### src/rtl/io_readback_pkg.sv
// rtl/io_readback_pkg.sv - shared constants and FSM encoding for io_readback
//
// Contents: default readback addresses, word/bank widths, bit-counter width,
// and the two-state shifter FSM encoding.
package io_readback_pkg;

    localparam int WORD_W = 32;
    localparam int BANK_W = 16;
    localparam int IO_W   = 4 * BANK_W;
    localparam int CNT_W  = $clog2(WORD_W);

    localparam logic [6:0] DEF_RB_ADDR_01    = 7'd1;
    localparam logic [6:0] DEF_RB_ADDR_23    = 7'd2;
    localparam logic [6:0] DEF_RB_ADDR_CHG01 = 7'd3;
    localparam logic [6:0] DEF_RB_ADDR_CHG23 = 7'd4;

    typedef enum logic {
        ST_IDLE  = 1'b0,
        ST_SHIFT = 1'b1
    } state_t;

endpackage

### src/rtl/io_readback_sync_2ff.sv
// rtl/io_readback_sync_2ff.sv - parameterized-width two-flop synchronizer
//
// Ports:
//   clock  in   system clock
//   reset  in   synchronous, active-high; clears both stages
//   i_d    in   asynchronous input bits (WIDTH)
//   o_q    out  second-stage synchronized bits (WIDTH)
module sync_2ff #(
    parameter int WIDTH = 1
) (
    input  logic             clock,
    input  logic             reset,
    input  logic [WIDTH-1:0] i_d,
    output logic [WIDTH-1:0] o_q
);

    logic [WIDTH-1:0] r_sync1;
    logic [WIDTH-1:0] r_sync2;

    always_ff @(posedge clock) begin
        if (reset) begin
            r_sync1 <= '0;
            r_sync2 <= '0;
        end else begin
            r_sync1 <= i_d;
            r_sync2 <= r_sync1;
        end
    end

    assign o_q = r_sync2;

endmodule

### src/rtl/io_readback.sv
// rtl/io_readback.sv - GPIO bank snapshot with parallel and MSB-first serial readback
//
// Optional feature macro: IO_READBACK_EDGE_EN (sticky per-pin change flags,
// readable at RB_ADDR_CHG01 / RB_ADDR_CHG23 and cleared by that read).
//
// Ports:
//   clock, reset       system clock; synchronous active-high reset
//   io_0..io_3         16-bit asynchronous pin banks
//   rd_addr, rd_strobe readback request (address valid with strobe)
//   shift_en           host has sampled the current sdo bit
//   sdo                serial readback bit, MSB first
//   busy               word shift in progress
//   rd_valid           one-cycle pulse when rd_data updates
//   rd_data            last captured word
//   overrun            sticky: request arrived while busy
module io_readback
    import io_readback_pkg::*;
#(
    parameter logic [6:0] RB_ADDR_01    = DEF_RB_ADDR_01,
    parameter logic [6:0] RB_ADDR_23    = DEF_RB_ADDR_23,
    parameter logic [6:0] RB_ADDR_CHG01 = DEF_RB_ADDR_CHG01,
    parameter logic [6:0] RB_ADDR_CHG23 = DEF_RB_ADDR_CHG23
) (
    input  logic              clock,
    input  logic              reset,
    input  logic [BANK_W-1:0] io_0,
    input  logic [BANK_W-1:0] io_1,
    input  logic [BANK_W-1:0] io_2,
    input  logic [BANK_W-1:0] io_3,
    input  logic [6:0]        rd_addr,
    input  logic              rd_strobe,
    input  logic              shift_en,
    output logic              sdo,
    output logic              busy,
    output logic              rd_valid,
    output logic [WORD_W-1:0] rd_data,
    output logic              overrun
);

    localparam logic [CNT_W-1:0] CNT_LAST = CNT_W'(WORD_W - 1);

    logic [IO_W-1:0]   w_sync2;
    logic [WORD_W-1:0] w_mux_word;
    logic              w_accept;

    state_t            r_state,    w_state_nxt;
    logic [WORD_W-1:0] r_shift,    w_shift_nxt;
    logic [CNT_W-1:0]  r_cnt,      w_cnt_nxt;
    logic [WORD_W-1:0] r_rd_data,  w_rd_data_nxt;
    logic              r_rd_valid, w_rd_valid_nxt;
    logic              r_overrun,  w_overrun_nxt;

    sync_2ff #(.WIDTH(IO_W)) u_sync (
        .clock (clock),
        .reset (reset),
        .i_d   ({io_3, io_2, io_1, io_0}),
        .o_q   (w_sync2)
    );

    assign w_accept = (r_state == ST_IDLE) && rd_strobe;

`ifdef IO_READBACK_EDGE_EN
    logic [IO_W-1:0] r_chg;
    logic [IO_W-1:0] r_sync2_prev;
    logic [IO_W-1:0] w_chg_clr;

    always_comb begin
        w_chg_clr = '0;
        if (w_accept && rd_addr == RB_ADDR_CHG01) begin
            w_chg_clr[WORD_W-1:0] = '1;
        end else if (w_accept && rd_addr == RB_ADDR_CHG23) begin
            w_chg_clr[IO_W-1:WORD_W] = '1;
        end
    end

    // Set term is OR-ed after the clear so a change landing on the
    // clearing read is kept for the next read.
    always_ff @(posedge clock) begin
        if (reset) begin
            r_chg        <= '0;
            r_sync2_prev <= '0;
        end else begin
            r_sync2_prev <= w_sync2;
            r_chg        <= (r_chg & ~w_chg_clr) | (w_sync2 ^ r_sync2_prev);
        end
    end
`endif

    always_comb begin
        w_mux_word = '0;
        case (rd_addr)
            RB_ADDR_01:    w_mux_word = w_sync2[WORD_W-1:0];
            RB_ADDR_23:    w_mux_word = w_sync2[IO_W-1:WORD_W];
`ifdef IO_READBACK_EDGE_EN
            RB_ADDR_CHG01: w_mux_word = r_chg[WORD_W-1:0];
            RB_ADDR_CHG23: w_mux_word = r_chg[IO_W-1:WORD_W];
`else
            RB_ADDR_CHG01: w_mux_word = '0;
            RB_ADDR_CHG23: w_mux_word = '0;
`endif
            default:       w_mux_word = '0;
        endcase
    end

    always_comb begin
        w_state_nxt    = r_state;
        w_shift_nxt    = r_shift;
        w_cnt_nxt      = r_cnt;
        w_rd_data_nxt  = r_rd_data;
        w_rd_valid_nxt = 1'b0;
        // Any strobe seen while shifting is dropped but remembered.
        w_overrun_nxt  = r_overrun | (rd_strobe && r_state == ST_SHIFT);
        case (r_state)
            ST_IDLE: begin
                if (rd_strobe) begin
                    w_state_nxt    = ST_SHIFT;
                    w_shift_nxt    = w_mux_word;
                    w_cnt_nxt      = CNT_LAST;
                    w_rd_data_nxt  = w_mux_word;
                    w_rd_valid_nxt = 1'b1;
                end
            end
            ST_SHIFT: begin
                if (shift_en) begin
                    if (r_cnt != '0) begin
                        w_shift_nxt = {r_shift[WORD_W-2:0], 1'b0};
                        w_cnt_nxt   = r_cnt - CNT_W'(1);
                    end else begin
                        // Clearing the shifter keeps sdo low while idle.
                        w_state_nxt = ST_IDLE;
                        w_shift_nxt = '0;
                    end
                end
            end
            default: w_state_nxt = ST_IDLE;
        endcase
    end

    always_ff @(posedge clock) begin
        if (reset) begin
            r_state    <= ST_IDLE;
            r_shift    <= '0;
            r_cnt      <= '0;
            r_rd_data  <= '0;
            r_rd_valid <= 1'b0;
            r_overrun  <= 1'b0;
        end else begin
            r_state    <= w_state_nxt;
            r_shift    <= w_shift_nxt;
            r_cnt      <= w_cnt_nxt;
            r_rd_data  <= w_rd_data_nxt;
            r_rd_valid <= w_rd_valid_nxt;
            r_overrun  <= w_overrun_nxt;
        end
    end

    assign sdo      = r_shift[WORD_W-1];
    assign busy     = (r_state == ST_SHIFT);
    assign rd_valid = r_rd_valid;
    assign rd_data  = r_rd_data;
    assign overrun  = r_overrun;

endmodule

### config.mk
export PLATFORM = ihp-sg13g2
export DESIGN_NAME = io_readback
export DESIGN_NICKNAME = d
export VERILOG_FILES = /design/src/rtl/io_readback_pkg.sv /design/src/rtl/io_readback_sync_2ff.sv /design/src/rtl/io_readback.sv
export SDC_FILE = /design/constraint.sdc
export NUM_CORES = 1
export LEC_CHECK = 0
export BUFFER_PORTS_ARGS = -buffer_cell sg13g2_buf_1
export CORE_MARGIN = 20
export CORE_UTILIZATION = 40
export CTS_BUF_LIST = sg13g2_buf_8
export CTS_CLUSTER_DIAMETER = 40
export DETAILED_ROUTE_END_ITERATION = 16
export PLACE_DENSITY = 0.59
export RECOVER_POWER = 100
export SLEW_MARGIN = 0
export SYNTH_ARGS = -nofsm -noshare
export SYNTH_HDL_FRONTEND = slang
export SYNTH_SLANG_ARGS = --single-unit
### constraint.sdc
create_clock -name clock -period 2.3 [get_ports clock]
set_clock_uncertainty 0.2 [all_clocks]
set_input_delay 0.23 -clock clock [delete_from_list [all_inputs] [get_ports clock]]
set_output_delay 0.23 -clock clock [all_outputs]
set_load 0.01 [all_outputs]
==> metrics.cfg <==
[sta]
clock.fmax_mhz=547
slew_headroom_pct=83.2
drv_fanout=1
holdWs_ns=0.0354
worst_slew_pin_slew_ns=0.422
setup_tns_ns=0
setup-violations-final=0
hold_violations=0
rsz0062_at_grt=false
min_period_ns=1.83
drv_slew=0
fin_crit_sh_pct=79.5

[finish]
fin_util_pct=53.1
nNetsFinal=1242
antenna_cells=0
fillCellCount=1993
drive_gt1_share_pct=4.69
design_area_sq_um=19200
area_growth_syn_to_layout_pct=30.3
finalNonFillerCells=1173
layout_common_cells=dfrbpq_1, tiehi, buf_1

[clock_tree]
cts_max_path_buffers=3
cts_max_level=5
cts_buffers=49
root_buffer=buf_8
clock_latency_ns=0.31
cts.clk_slew.worst_paths_ns=0.03
cts_tree=done
clock-sinks=200

[synth]
synthCells=724
synth_seq_area_share_pct=66.5
syn_avg_cell_area_sq_um=20.4
synth_seq_cells=200
synth_cell_types=30
netlist_area_sq_um=14700
ys.warnings.count=1

[placement]
hpwl_um=19600
gp_congestion=0.524
dpl_cell_area_sq_um=16900
port_buffers=110
place_inst=1049

[die]
die_w_um=232
dieArea_sq_um=53800
core_area_sq_um=36200
dieHeight_um=232
taps=0
num_rows=50
ios=111
initial_core_util_pct=40.7

[grt]
grt_pass1_wl_um=40300
grtUsageTotal_pct=6.43
grt_overflow=0
grt_pass1_vias=6163
antenna_found_initial=0
grt_max_degree=17

[worst_setup_path]
crit_chain=dlygate4sd3_1, buf_1, nor2b_1, buf_1, nor2_1, buf_1, buf_1, a221oi_1, nor3_1
crit_fanout=8
crit_buf_inv=5
crit_required_ns=2.27
crit_family=buffers and inverters
critPathLaunchType=input pin
critPathMaxStageDelay_ns=0.36
end_kind=register
crit_slowest_cell=dlygate4sd3_1
cp.arrival_ns=1.80
path_class=input pin to register
crit_top_cell=buf_1

[min_path]
hp-class=input pin to register

[detailed_routing]
first_pass_iters=4
totalWireLength_um=25800
ant_nets=0
vias=5837
via_per_inst=4.98
post_drt_wl_per_cell_um=22.0
drc=0
drt_first_iter_violations=231

[outcome]
status=complete, but fails checks
violations=max-fanout violations

[power_and_ir_drop]
p_per_area_nw_per_um2=409
leakage_nw=1170
ir_worst_vdd_uv=7930

[run]
maxCapViolCount=0

[final timing paths]
check / start / to / slack [ns] / cells past startpoint
setup reg to reg: busy / r_shift[25] / 0.53 / 8
hold reg to reg: u_sync.r_sync1[10] / u_sync.o_q[10] / 0.06 / 1
hold / removal: rd_addr[3] / rd_data[31] / 0.04 / 4
setup / recovery: rd_strobe / r_shift[25] / 0.47 / 9
[Yosys cell counts (all sizes together)]
| library cell | count | area (sq um) |
|---|---|---|
| dfrbpq | 200 | 9800 |
| nor2b | 133 | 1210 |
| o21ai | 63 | 572 |
| buf | 59 | 606 |
| nand2 | 38 | 279 |
| nor2 | 38 | 279 |
| inv | 37 | 201 |
| nor3 | 36 | 334 |
| a221oi | 33 | 479 |
| nand3b | 32 | 406 |
| a22oi | 29 | 315 |
| a21oi | 12 | 114 |
| nand3 | 4 | 36.3 |
| nand2b | 2 | 18.1 |
| nor4 | 2 | 32.7 |
| or2 | 2 | 18.1 |
| a21o | 1 | 12.7 |
| and2 | 1 | 9.07 |
| and3 | 1 | 12.7 |
| tiehi | 1 | 7.26 |
[final cells by class]
| cell class | instances | area, sq um | share of cell area, % |
|---|---|---|---|
| inverter | 37 | 201 | 1.05 |
| clock buffer | 49 | 1160 | 6.02 |
| multi-input combinational | 427 | 4130 | 21.5 |
| clock inverter | 8 | 43.5 | 0.227 |
| tie | 200 | 1450 | 7.55 |
| sequential | 200 | 9800 | 51.0 |
| timing repair buffer | 252 | 2440 | 12.7 |
[per-stage QoR]
stage	worst slack [ns]	power, mW
2_1_floorplan	1.09	5.21
3_3_place_gp	0.602	5.31
3_5_place_dp	0.578	5.32
4_1_cts	0.543	7.92
5_1_grt	0.328	8.10
6_report	0.472	7.85
[report_power, final]
part           switching, mW  total, mW  internal (mW)
Combinational          0.221      0.426          0.205
Clock                  0.933       2.51           1.57
Sequential            0.0436       4.92           4.88
[metal layers]
layer | wire, um | up-vias | GRT usage (%)
Metal1 | - | 3293 | -
Metal2 | 14200 | 2495 | 16.0
Metal3 | 11200 | 49 | 10.3
Metal4 | 360 | 0 | 0
Metal5 | 0 | - | 0
[timing repair]
action / in CTS / in global routing
gates resized for setup: 0 / 0
hold buffers: 67 / 0
setup buffers: 0 / 0
endpoints found under the hold margin: 66 / 0
[logic make-up after synthesis]
family,share of synthesized area (%)
flops,66.5
other cells,0.0492
buf+inv,5.48
compound gates,10.1
simple gates,17.9
[worst min-delay path: stages]
cell     delay (ns)
buf_1          0.07
nor4_2         0.08
nand3_1        0.06
a21oi_1        0.06
[state kept, by name (all words and copies together) (netlist names)]
name and count:
u_sync.o_q 64, u_sync.r_sync1 64, r_shift 32, rd_data 32, r_cnt 5, busy 1
overrun 1, rd_valid 1
Note: power is estimated with default switching activity, not from simulation.
